### src/rtl/serial_add_ctrl_pkg.sv
// Shared types and sizing helpers for the bit-serial add/subtract controller.
package serial_add_pkg;

  typedef enum logic [1:0] {IDLE, RUN, DONE} state_t;

  localparam int MIN_WIDTH = 2;

  // The bit counter needs at least one bit even for the narrowest datapath.
  function automatic int cnt_width(input int w);
    return ($clog2(w) < 1) ? 1 : $clog2(w);
  endfunction

endpackage

### src/rtl/full_adder.sv
// Single-bit full adder cell, reused serially by serial_add_ctrl.
module full_adder (
  input  logic a,
  input  logic b,
  input  logic cin,
  output logic sum,
  output logic cout
);

  assign sum  = a ^ b ^ cin;
  assign cout = (a & b) | (cin & (a ^ b));

endmodule

### src/rtl/serial_add_ctrl.sv
// Bit-serial WIDTH-bit add/subtract: one full_adder cell, LSB-first, one bit per clock.
module serial_add_ctrl
  import serial_add_pkg::*;
#(
  parameter int WIDTH = 8
) (
  input  logic             clk,
  input  logic             rst_n,
  input  logic             in_valid,
  output logic             in_ready,
  input  logic [WIDTH-1:0] in_a,
  input  logic [WIDTH-1:0] in_b,
  input  logic             in_sub,
  output logic             out_valid,
  input  logic             out_ready,
  output logic [WIDTH-1:0] out_sum,
  output logic             out_cout,
  output logic             out_ovf,
  output logic             busy
);

  localparam int CW = cnt_width(WIDTH);

  generate
    if (WIDTH < MIN_WIDTH) begin : g_width_check
      $error("serial_add_ctrl: WIDTH must be at least 2");
    end
  endgenerate

  state_t           state;
  logic [WIDTH-1:0] a_sh;
  logic [WIDTH-1:0] b_sh;
  logic             carry;
  logic [CW-1:0]    cnt;
  logic             fa_sum;
  logic             fa_cout;

  full_adder u_fa (
    .a    (a_sh[0]),
    .b    (b_sh[0]),
    .cin  (carry),
    .sum  (fa_sum),
    .cout (fa_cout)
  );

  // Handshake readiness depends on the state register alone.
  assign in_ready = (state == IDLE);
  assign busy     = (state != IDLE);

  always_ff @(posedge clk or negedge rst_n) begin
    if (!rst_n) begin
      state     <= IDLE;
      a_sh      <= '0;
      b_sh      <= '0;
      carry     <= 1'b0;
      cnt       <= '0;
      out_sum   <= '0;
      out_cout  <= 1'b0;
      out_ovf   <= 1'b0;
      out_valid <= 1'b0;
    end else begin
      case (state)
        IDLE: begin
          if (in_valid) begin
            // Subtraction is A + ~B + 1: invert B and seed the carry with 1.
            a_sh  <= in_a;
            b_sh  <= in_sub ? ~in_b : in_b;
            carry <= in_sub;
            cnt   <= '0;
            state <= RUN;
          end
        end
        RUN: begin
          out_sum <= {fa_sum, out_sum[WIDTH-1:1]};
          a_sh    <= {1'b0, a_sh[WIDTH-1:1]};
          b_sh    <= {1'b0, b_sh[WIDTH-1:1]};
          carry   <= fa_cout;
          cnt     <= cnt + CW'(1);
          if (cnt == CW'(WIDTH - 1)) begin
            // carry currently holds the carry into the MSB.
            out_cout  <= fa_cout;
            out_ovf   <= carry ^ fa_cout;
            out_valid <= 1'b1;
            state     <= DONE;
          end
        end
        DONE: begin
          if (out_ready) begin
            out_valid <= 1'b0;
            state     <= IDLE;
          end
        end
        default: begin
          out_valid <= 1'b0;
          state     <= IDLE;
        end
      endcase
    end
  end

endmodule

### config.mk
export PLATFORM = asap7
export DESIGN_NAME = serial_add_ctrl
export DESIGN_NICKNAME = d
export VERILOG_FILES = /design/src/rtl/serial_add_ctrl_pkg.sv /design/src/rtl/full_adder.sv /design/src/rtl/serial_add_ctrl.sv
export SDC_FILE = /design/constraint.sdc
export NUM_CORES = 1
export LEC_CHECK = 0
export ABC_AREA = 1
export BUFFER_PORTS_ARGS = -buffer_cell BUFx3_ASAP7_75t_R
export CAP_MARGIN = 10
export CORE_UTILIZATION = 64
export CORNER = WC
export CTS_BUF_LIST = BUFx2_ASAP7_75t_R BUFx4_ASAP7_75t_R BUFx8_ASAP7_75t_R
export CTS_CLUSTER_SIZE = 24
export DETAILED_ROUTE_END_ITERATION = 12
export PLACE_DENSITY_LB_ADDON = 0.3
export SLEW_MARGIN = 20
export SYNTH_ARGS = -nofsm -noshare
export SYNTH_HDL_FRONTEND = slang
export SYNTH_SLANG_ARGS = --single-unit
### constraint.sdc
# times in ps, capacitances in fF
create_clock -name clk -period 720 [get_ports clk]
set_clock_uncertainty 10 [all_clocks]
set_input_delay 0 -clock clk [delete_from_list [all_inputs] [get_ports clk]]
set_output_delay 0 -clock clk [all_outputs]
set_load 5 [all_outputs]
# Word-level counts from Yosys, hierarchy flattened
# Cells that the tools add are included.
# totals
regBits	33
latchBits	0
mem_bits_rw	0
mem_bits_ro	0
input_bits	21
output_inout_bits	13
word_cells	47
mem_count	0
# op_classes
add_sub_neg	1
n_mul	0
div_mod_pow	0
magnitude_cmp	0
eq_ne	6
n_shift	0
mux	16
bitwise_logic	8
reduce_logical	7
# ops
operator	count
one-hot mux 8 bit (2 select lines)	2
two-way mux 8 bit	3
NOT 8 bit	1
two-way mux 2 bit	3
inequality test 2 bit, second input constant	3
one-hot mux 2 bit (3 select lines)	1
one-hot mux 3 bit (2 select lines)	1
AND reduction 3 bit	2
AND reduction 2 bit	2
nonzero test 2 bit	2
adder 3 x 1 -> 3 bit, second input constant	1
== test 3 bit, second input constant	1
two-way mux 1 bit	3
two-way mux 3 bit	1
one-hot mux 1 bit (3 select lines)	1
XOR 1 bit	3
AND 1 bit	2
== test 2 x 1 -> 1 bit, second input constant	1
== test 2 bit, second input constant	1
logical NOT 2 bit	1
one-hot mux 1 bit (2 select lines)	1
NOT 1 bit	1
bitwise OR 1 bit	1

# Logic depth before layout (Yosys ltp)
# Gate-level depths: netlist (run 1).
# depth
depth_word	4
depth_mapped	6
mapped_depth_nobuf	5

# Hierarchy
# From an unflattened synthesis (run 1), not the netlist that was laid out.
# hier_totals
hier_cells	208
area_unflattened_um2	29.204
# modules_own_cells
mod	n_inst	cells_per_inst	area_per_inst_um2	seq_area_each_um2
serial_add_ctrl	1	205	28.854	12.510
full_adder	1	3	0.350	0.000

# Worst setup path after synthesis (run 1)
# Ideal clock, no wire load.
# synth_timing
path_kind	reg-to-reg
startpoint	register state[1]
endpoint	register a_sh[6]
setup_ps	35.7
arrival_time_ps	309.6
t_required_ps	674.3
slack_ps	364.7
stages_incl_launch_ff	6
path_buffers	1
synth_period_minus_slack_ps	355.3
path_cell_list	DFFASRHQNx1 > INVx4 > AOI21x1 > BUFx3 > OR2x2 > NAND2x1
# synth_between
elab_chain_len	3
word_cells_on_any_way	6
cone_classes	2 x eq/ne; 1 x mux; 3 x reduce/logical
# synth_lines
item	line	source
from (decl)	serial_add_ctrl.sv:30	state_t state;
from (signal assigned)	serial_add_ctrl.sv:52	state <= IDLE;
from (signal assigned)	serial_add_ctrl.sv:70	state <= RUN;
from (signal assigned)	serial_add_ctrl.sv:84	state <= DONE;
== test 2 x 1 -> 1 bit / logical NOT 2 bit (equally long branches)	serial_add_ctrl.sv:62	case (state)
nonzero test 2 bit (no source line) / inequality test 2 bit (equally long branches)	--	
AND reduction 2 bit (no source line)	--	
to (signal assigned)	serial_add_ctrl.sv:66	a_sh <= in_a;
to (signal assigned)	serial_add_ctrl.sv:75	a_sh <= {1'b0, a_sh[WIDTH-1:1]};
to (decl)	serial_add_ctrl.sv:31	logic [WIDTH-1:0] a_sh;
# Several ways; a longest one is shown, not always the timed one.
# A chain may end at the register's enable or synchronous reset.

# Worst setup path in the final report (run 1)
# layout_timing
startpoint	register state[0]
endpoint	register cnt[2]
# layout_between
elab_chain_len	3
word_cells_on_any_way	6
cone_classes	2 x eq/ne; 1 x mux; 3 x reduce/logical
# layout_lines
item	line	source
== test 2 x 1 -> 1 bit / logical NOT 2 bit (equally long branches)	serial_add_ctrl.sv:62	
nonzero test 2 bit (no source line) / inequality test 2 bit (equally long branches)	--	
AND reduction 2 bit (no source line)	--	
to (signal assigned)	serial_add_ctrl.sv:78	cnt <= cnt + CW'(1);
to (decl)	serial_add_ctrl.sv:34	logic [CW-1:0] cnt;
# Several ways; a longest one is shown, not always the timed one.

==> flow_metrics.py, run 1 <==
metrics = {
    "status": {
        "status": "finished clean",
    },
    "yosys": {
        "yosysSeqAreaShare": 0.4262,
        "ys_types": 23,
        "synthesis.area_um2": 29.35,
        "syn_avg_cell_area_um2": 0.1371,
        "syn_inst": 214,
        "ys_seq_elements": 33,
        "yosys_warnings": 1,
    },
    "timing": {
        "tns_ps": 0,
        "max_slew.worst_pin.slew_ps": 227.4,
        "hold_violations": 0,
        "fin_crit_ps": 457.4,
        "slew_viol_final": 0,
        "finalSetupViolations": 0,
        "relSlewSlack": 0.2894,
        "finalHoldWorstSlack_ps": 10.85,
        "timing.final.crit_share": 0.6353,
        "max_freq_ghz": 2.186,
        "rsz0062_at_grt": "false",
    },
    "route": {
        "vias": 2335,
        "drt_iter0_markers": 17,
        "avgViaCountPerCell": 6.097,
        "drc": 0,
        "wirelength_um": 691,
        "ant_nets": 0,
        "first_pass_iters": 3,
        "wl_per_cell_um": 1.804,
    },
    "floorplan": {
        "rows": 24,
        "core_area_um2": 43.39,
        "dieHeight_um": 8.771,
        "initial_core_util": 0.6764,
        "die_x_um": 8.771,
        "design.die.area_um2": 76.93,
        "io_pins": 34,
    },
    "worst_setup_path": {
        "worstSetupEndpointType": "flip-flop",
        "critPathLaunchType": "flip-flop",
        "crit_fanout": 11,
        "worstPathRequired_ps": 757,
        "reg2reg_slack_ps": 263,
        "arrival_ps": 495,
        "crit_type": "reg -> reg",
        "crit_chain": "BUFx2 -> INVx2 -> NAND2x1 -> INVx1 -> NAND2x1 -> OAI21x1",
        "slowest_stage": "DFFASRHQNx1",
        "slowest_delay_ps": 111,
        "worst_path_most_repeated_cell": "NAND2x1",
    },
    "clocking": {
        "htree_num_levels": 2,
        "cts_tree": "done",
        "clk_latency_ps": 78,
        "clk_path_buf_depth": 2,
        "cts_inserted_buffers": 5,
        "cts.sinks": 33,
        "clock-root-buffer": "BUFx2",
        "cts.clk_slew.worst_paths_ps": 46,
    },
    "worst_hold_path": {
        "hp-class": "in -> async",
    },
    "power_and_ir_drop": {
        "ir_worst_vdd_mv": 2.064,
        "power_density_nw_per_um2": 6956,
        "leakagePower_uw": 0.3611,
    },
    "grt": {
        "grt_pass1_wl_um": 1098,
        "grt_pass1_vias": 2292,
        "grt_overflow_total": 0,
        "grtUsageTotal": 0.1159,
        "grt_max_degree": 34,
    },
    "placement": {
        "place_congestion": 0.5027,
        "post-dp-hpwl_um": 360.8,
        "numPortBuffers": 33,
    },
    "finish": {
        "nNetsFinal": 357,
        "layout_common_cells": "65 x BUFx2, 43 x NAND2x1, 35 x INVx1",
        "antennaDiodeCount": 0,
        "syn_to_final_growth_pct": 33.13,
        "drive_above_1_share": 0.3612,
        "final_common_cell": "BUFx2",
    },
    "flow_run": {
        "max_cap_violations": 0,
    },
}
==> final cells by class <==
| class | instances | area [um2] |
|---|---|---|
| Inverter | 38 | 1.735 |
| Clock buffer | 7 | 0.6124 |
| Sequential cell | 33 | 12.51 |
| Multi-Input combinational cell | 132 | 14.19 |
| Timing Repair Buffer | 92 | 7.188 |
| Tie cell | 33 | 1.443 |
| Fill cell | 139 | 4.316 |
| Tap cell | 48 | 1.400 |
==> synth_stat cells <==
cell type | count | area share
BUFx2 | 4 | 0.0099
INVx1 | 35 | 0.052
OAI21x1 | 18 | 0.072
XOR2x2 | 9 | 0.049
NOR2x1 | 18 | 0.054
AND2x2 | 1 | 0.0030
BUFx3 | 5 | 0.015
OA21x2 | 2 | 0.0070
INVx4 | 1 | 0.0030
OAI22x1 | 2 | 0.0099
FAx1 | 1 | 0.0070
TIEHIx1 | 1 | 0.0015
NAND3x1 | 2 | 0.011
OR3x1 | 1 | 0.0030
DFFASRHQNx1 | 33 | 0.43
AOI21x1 | 11 | 0.044
AO21x1 | 8 | 0.024
OR2x2 | 6 | 0.018
NAND2x1 | 43 | 0.13
NOR3x1 | 9 | 0.049
BUFx6f | 1 | 0.0050
XNOR2x2 | 1 | 0.0055
INVx2 | 2 | 0.0040
==> metrics by stage <==
stage / cells / utilization / power, uW / worst slack (ps) / area, um2
global route: 383 / 0.9005 / 280.2 / 247.7 / 39.07
floorplan: 246 / - / 213.8 / 364.7 / 30.75
global placement: 323 / 0.7974 / 234.5 / 306.8 / 34.60
finish: 383 / 0.9005 / 271.8 / 262.6 / 39.07
detailed placement: 323 / 0.7974 / 237.3 / 292.3 / 34.60
CTS: 382 / 0.8989 / 264.8 / 285.2 / 39.00
==> cell families (layout without fill, tap and decap cells) <==
logic type / after synthesis / count (layout) / share of synthesized area
simple gates: 80 / 80 / 0.2658
compound gates: 41 / 41 / 0.1560
xor+xnor: 10 / 10 / 0.05464
other cells: 1 / 33 / 0.001490
flops: 33 / 33 / 0.4262
buf+inv: 48 / 137 / 0.08892
fa+ha+maj: 1 / 1 / 0.006955
==> what timing repair did <==
item | CTS | global route
gates resized for setup | 0 | 0
hold buffers | 52 | 1
setup endpoints to repair | 0 | 0
hold endpoints to repair | 53 | 1
setup buffers | 0 | 0
==> path summary, 6_finish.rpt <==
| kind | endpoint | cells after the start | startpoint |
|---|---|---|---|
| hold / removal | b_sh[3] | 4 | rst_n |
| setup reg to reg | cnt[2] | 6 | state[0] |
| hold reg to reg | out_valid | 1 | out_valid |
| min in group clk | state[1] | 6 | out_ready |
| setup / recovery | cnt[2] | 6 | state[0] |
| max in group asynchronous | a_sh[3] | 4 | rst_n |
==> layer usage <==
metal	vias to the layer above	routed length (um)	global-route usage	share of wire
M1	853	-	-	-
M2	1243	190	0.2234	0.27
M3	197	379	0.2560	0.55
M4	42	78	0.03539	0.11
M5	0	43	0.04714	0.062
M6	0	0	0	0
M7	-	0	0	0
==> where the power goes <==
group          leakage [uW]  switching [uW]  total (uW)  internal [uW]
combinational         0.277            98.4         162           63.0
sequential           0.0752            16.0        86.2           70.1
clock               0.00896            13.7        23.9           10.2
==> critical path, delay by kind of cell (launching register included) <==
family | cells | cell delay [ps]
simple gates | 2 | 73
buf+inv | 3 | 198
flops | 1 | 111
compound gates | 1 | 30
==> state kept, by name (all words and copies together), names as in the netlist <==
signal and flops:
carry 1, b_sh 8, cnt 3, out_ovf 1
out_sum 8, out_valid 1, a_sh 8, state 2
out_cout 1
Note: power is estimated with default switching activity, not from simulation.
==> inputs of run 2 (changes only) <==
ABC_AREA = 0   (was 1)
CORE_UTILIZATION = 52   (was 64)
clock period = 380 ps   (was 720 ps; I/O delays follow)
==> flow_metrics.py, run 2 <==
metrics = {
    "worst_hold_path": {
        "whs_endpoint": "carry",
        "hold_path_depth": 4,
        "hp-class": "in -> reg",
        "min_from": "in_valid",
    },
    "power_and_ir_drop": {
        "power_density_nw_per_um2": 14370,
        "ir_worst_vdd_mv": 3.452,
        "leakagePower_uw": 0.3338,
    },
    "grt": {
        "grt.busiest_layer": "M2",
        "grt_pass1_wl_um": 817,
        "m4_usage": 0.03148,
        "grt.m2_usage": 0.1743,
        "grtUsageTotal": 0.08043,
        "grt_overflow_total": 0,
        "grt_max_degree": 34,
        "use_m3": 0.1573,
        "grt_pass1_vias": 1837,
    },
    "route": {
        "drt_iter0_markers": 55,
        "vias": 1945,
        "wirelength_um": 487,
        "drt-m2-wl_um": 176,
        "first_pass_iters": 2,
        "m3_length_um": 241,
        "wl_per_cell_um": 1.454,
        "wl_m4_um": 50,
        "avgViaCountPerCell": 5.806,
        "ant_nets": 0,
        "drc": 0,
    },
    "yosys": {
        "synth_flop_cell": "DFFASRHQNx1",
        "synth_top_cell_by_area": "DFFASRHQNx1",
        "yosysSeqAreaShare": 0.4934,
        "synth_area_leaders": "DFFASRHQNx1 49%, OA21x2 5.6%, OR3x1 5.5%, OA222x2 4.8%, XNOR2x2 4.4%",
        "yosys_warnings": 1,
        "syn_inst": 164,
        "synthesis.area_um2": 25.36,
        "syn_avg_cell_area_um2": 0.1546,
        "ys_types": 27,
        "ys_seq_elements": 33,
        "yosysMostFrequentCell": "DFFASRHQNx1",
        "async_flop_share": 1.000,
        "synth_commonest_cells": "33 x DFFASRHQNx1, 25 x INVx1, 16 x OR3x1, 14 x OA21x2, 8 x OA211x2",
        "synth.top_cell.area_share": 0.4934,
    },
    "worst_setup_path": {
        "slowest_stage": "DFFASRHQNx1",
        "regToRegEndpoint": "b_sh[7]",
        "crit_fanout": 10,
        "worstPathRequired_ps": 421,
        "crit_chain": "BUFx3 -> NAND2x1 -> AND3x1 -> AO21x1 -> BUFx2",
        "crit_type": "reg -> reg",
        "reg2reg_slack_ps": 7,
        "rr_worst_depth": 5,
        "critPathLaunch": "state[1]",
        "worstSetupEndpointType": "flip-flop",
        "cp_num_buf_inv": 2,
        "r2r_start": "state[1]",
        "critPathLaunchType": "flip-flop",
        "cp_top_family": "simple AND/OR/NAND/NOR gates",
        "arrival_ps": 414,
        "slowest_delay_ps": 94,
    },
    "flow_run": {
        "max_cap_violations": 0,
    },
    "finish": {
        "drive_above_1_share": 0.5263,
        "antennaDiodeCount": 0,
        "final_common_cell": "BUFx2",
        "nFillCells": 235,
        "stdcell_count": 335,
        "syn_to_final_growth_pct": 37.84,
        "nNetsFinal": 306,
        "layout_common_cells": "60 x BUFx2, 35 x BUFx3, 33 x DFFASRHQNx1, 33 x TIEHIx1, 25 x INVx1",
        "largestRegisters": "a_sh x8, b_sh x8, out_sum x8",
    },
    "placement": {
        "pre_cts_slack_ps": 26.33,
        "post-dp-hpwl_um": 310.5,
        "placed_cells": 274,
        "numPortBuffers": 33,
        "place_congestion": 0.4968,
    },
    "floorplan": {
        "dieHeight_um": 8.982,
        "io_pins": 34,
        "design.die.area_um2": 80.68,
        "rows": 25,
        "die_x_um": 8.982,
        "core_area_um2": 46.66,
        "initial_core_util": 0.5434,
    },
    "timing": {
        "relSlewSlack": 0.3161,
        "tns_ps": 0,
        "setup_ws_ps": 7.025,
        "fin_crit_ps": 373.0,
        "timing.final.crit_share": 0.9815,
        "finalSetupViolations": 0,
        "rsz0062_at_grt": "false",
        "slew_viol_final": 0,
        "max_freq_ghz": 2.681,
        "max_slew.worst_pin.slew_ps": 218.9,
        "hold_violations": 0,
    },
    "clocking": {
        "cts.clk_slew.worst_paths_ps": 49,
        "clk_path_buf_depth": 2,
        "htree_num_levels": 2,
        "cts.sinks": 33,
        "clk_latency_ps": 76,
        "cts_tree": "done",
        "cts_inserted_buffers": 5,
        "clock-root-buffer": "BUFx2",
    },
    "status": {
        "status": "finished clean",
    },
}
[run 2: cell count changes after synthesis, moves of 5 or more]
cell / previous run / this run
NOR2x1: 18 / 1
INVx2: 2 / 7
XNOR2x2: 1 / 7
OA21x2: 2 / 14
OA211x2: 0 / 8
XOR2x2: 9 / 2
NAND2x1: 43 / 6
OAI21x1: 18 / 4
OR3x1: 1 / 16
INVx1: 35 / 25
OA222x2: 0 / 7
NOR3x1: 9 / 0
[run 2: area by class of cell]
class / count / area (um2) / area share
repair buffers: 91 / 7.217 / 0.2065
clock buffers: 7 / 0.7144 / 0.02044
well taps: 50 / 1.458 / 0.04172
multi-input cells: 86 / 9.812 / 0.2808
inverters: 34 / 1.735 / 0.04965
tie cells: 33 / 1.443 / 0.04130
clock inverters: 1 / 0.05832 / 0.001669
flip-flops and latches: 33 / 12.51 / 0.3579
[run 2: worst max-delay path by stage]
| stage | to | cells after the start | slack [ps] |
|---|---|---|---|
| 2_1_floorplan | out_ovf | 5 | 34 |
| 3_3_place_gp | out_cout | 4 | 34 |
| 3_5_place_dp | out_cout | 4 | 26 |
| 4_1_cts | a_sh[1] | 5 | 5 |
| 5_1_grt | b_sh[7] | 5 | 0.6 |
| 6_report | b_sh[7] | 5 | 7 |
[run 2: kinds of logic after synthesis]
family	count (synthesis)	synth area share
AO/OA/AOI/OAI	48	0.2231
XOR/XNOR	9	0.05693
adder cells (fa/ha/maj)	1	0.008051
buffers and inverters	44	0.1202
flip-flops	33	0.4934
other	1	0.001725
AND/OR/NAND/NOR	28	0.09661
[run 2: stage by stage]
| step | area (um2) | util | hold WS, ps | power, uW |
|---|---|---|---|---|
| floorplan | 26.75 | - | -38.25 | 395.4 |
| global placement | 30.21 | 0.6475 | 20.85 | 427.9 |
| detailed placement | 30.21 | 0.6475 | 20.91 | 430.7 |
| CTS | 34.55 | 0.7406 | 2.883 | 494.8 |
| global route | 34.95 | 0.7491 | 4.620 | 520.2 |
| finish | 34.95 | 0.7491 | 4.468 | 502.2 |
[run 2: timing repair]
| item | in CTS | in global routing |
|---|---|---|
| endpoints found under the hold margin | 52 | 0 |
| gates resized for setup | 0 | 2 |
| setup buffers | 0 | 4 |
| setup endpoints to repair | 0 | 3 |
| hold buffers | 49 | 0 |
[run 2: routing by layer]
layer | vias to the layer above | part of all wire
M7 | - | 0
M6 | 0 | 0
M5 | 0 | 0.039
M4 | 25 | 0.10
M3 | 127 | 0.49
M2 | 1045 | 0.36
M1 | 748 | -
[run 2: report_power, final]
| group | total (uW) | switching, uW | leakage [uW] | internal [uW] |
|---|---|---|---|---|
| clock | 51.7 | 26.9 | 0.0120 | 24.8 |
| combinational | 292 | 143 | 0.242 | 149 |
| sequential | 158 | 21.8 | 0.0798 | 136 |
| total | 502 | 192 | 0.334 | 310 |
[run 2: worst reg2reg max path, stage delays in order (launching register included)]
cell	delay, ps
DFFASRHQNx1	94
BUFx3	53
NAND2x1	80
AND3x1	59
AO21x1	25
BUFx2	27
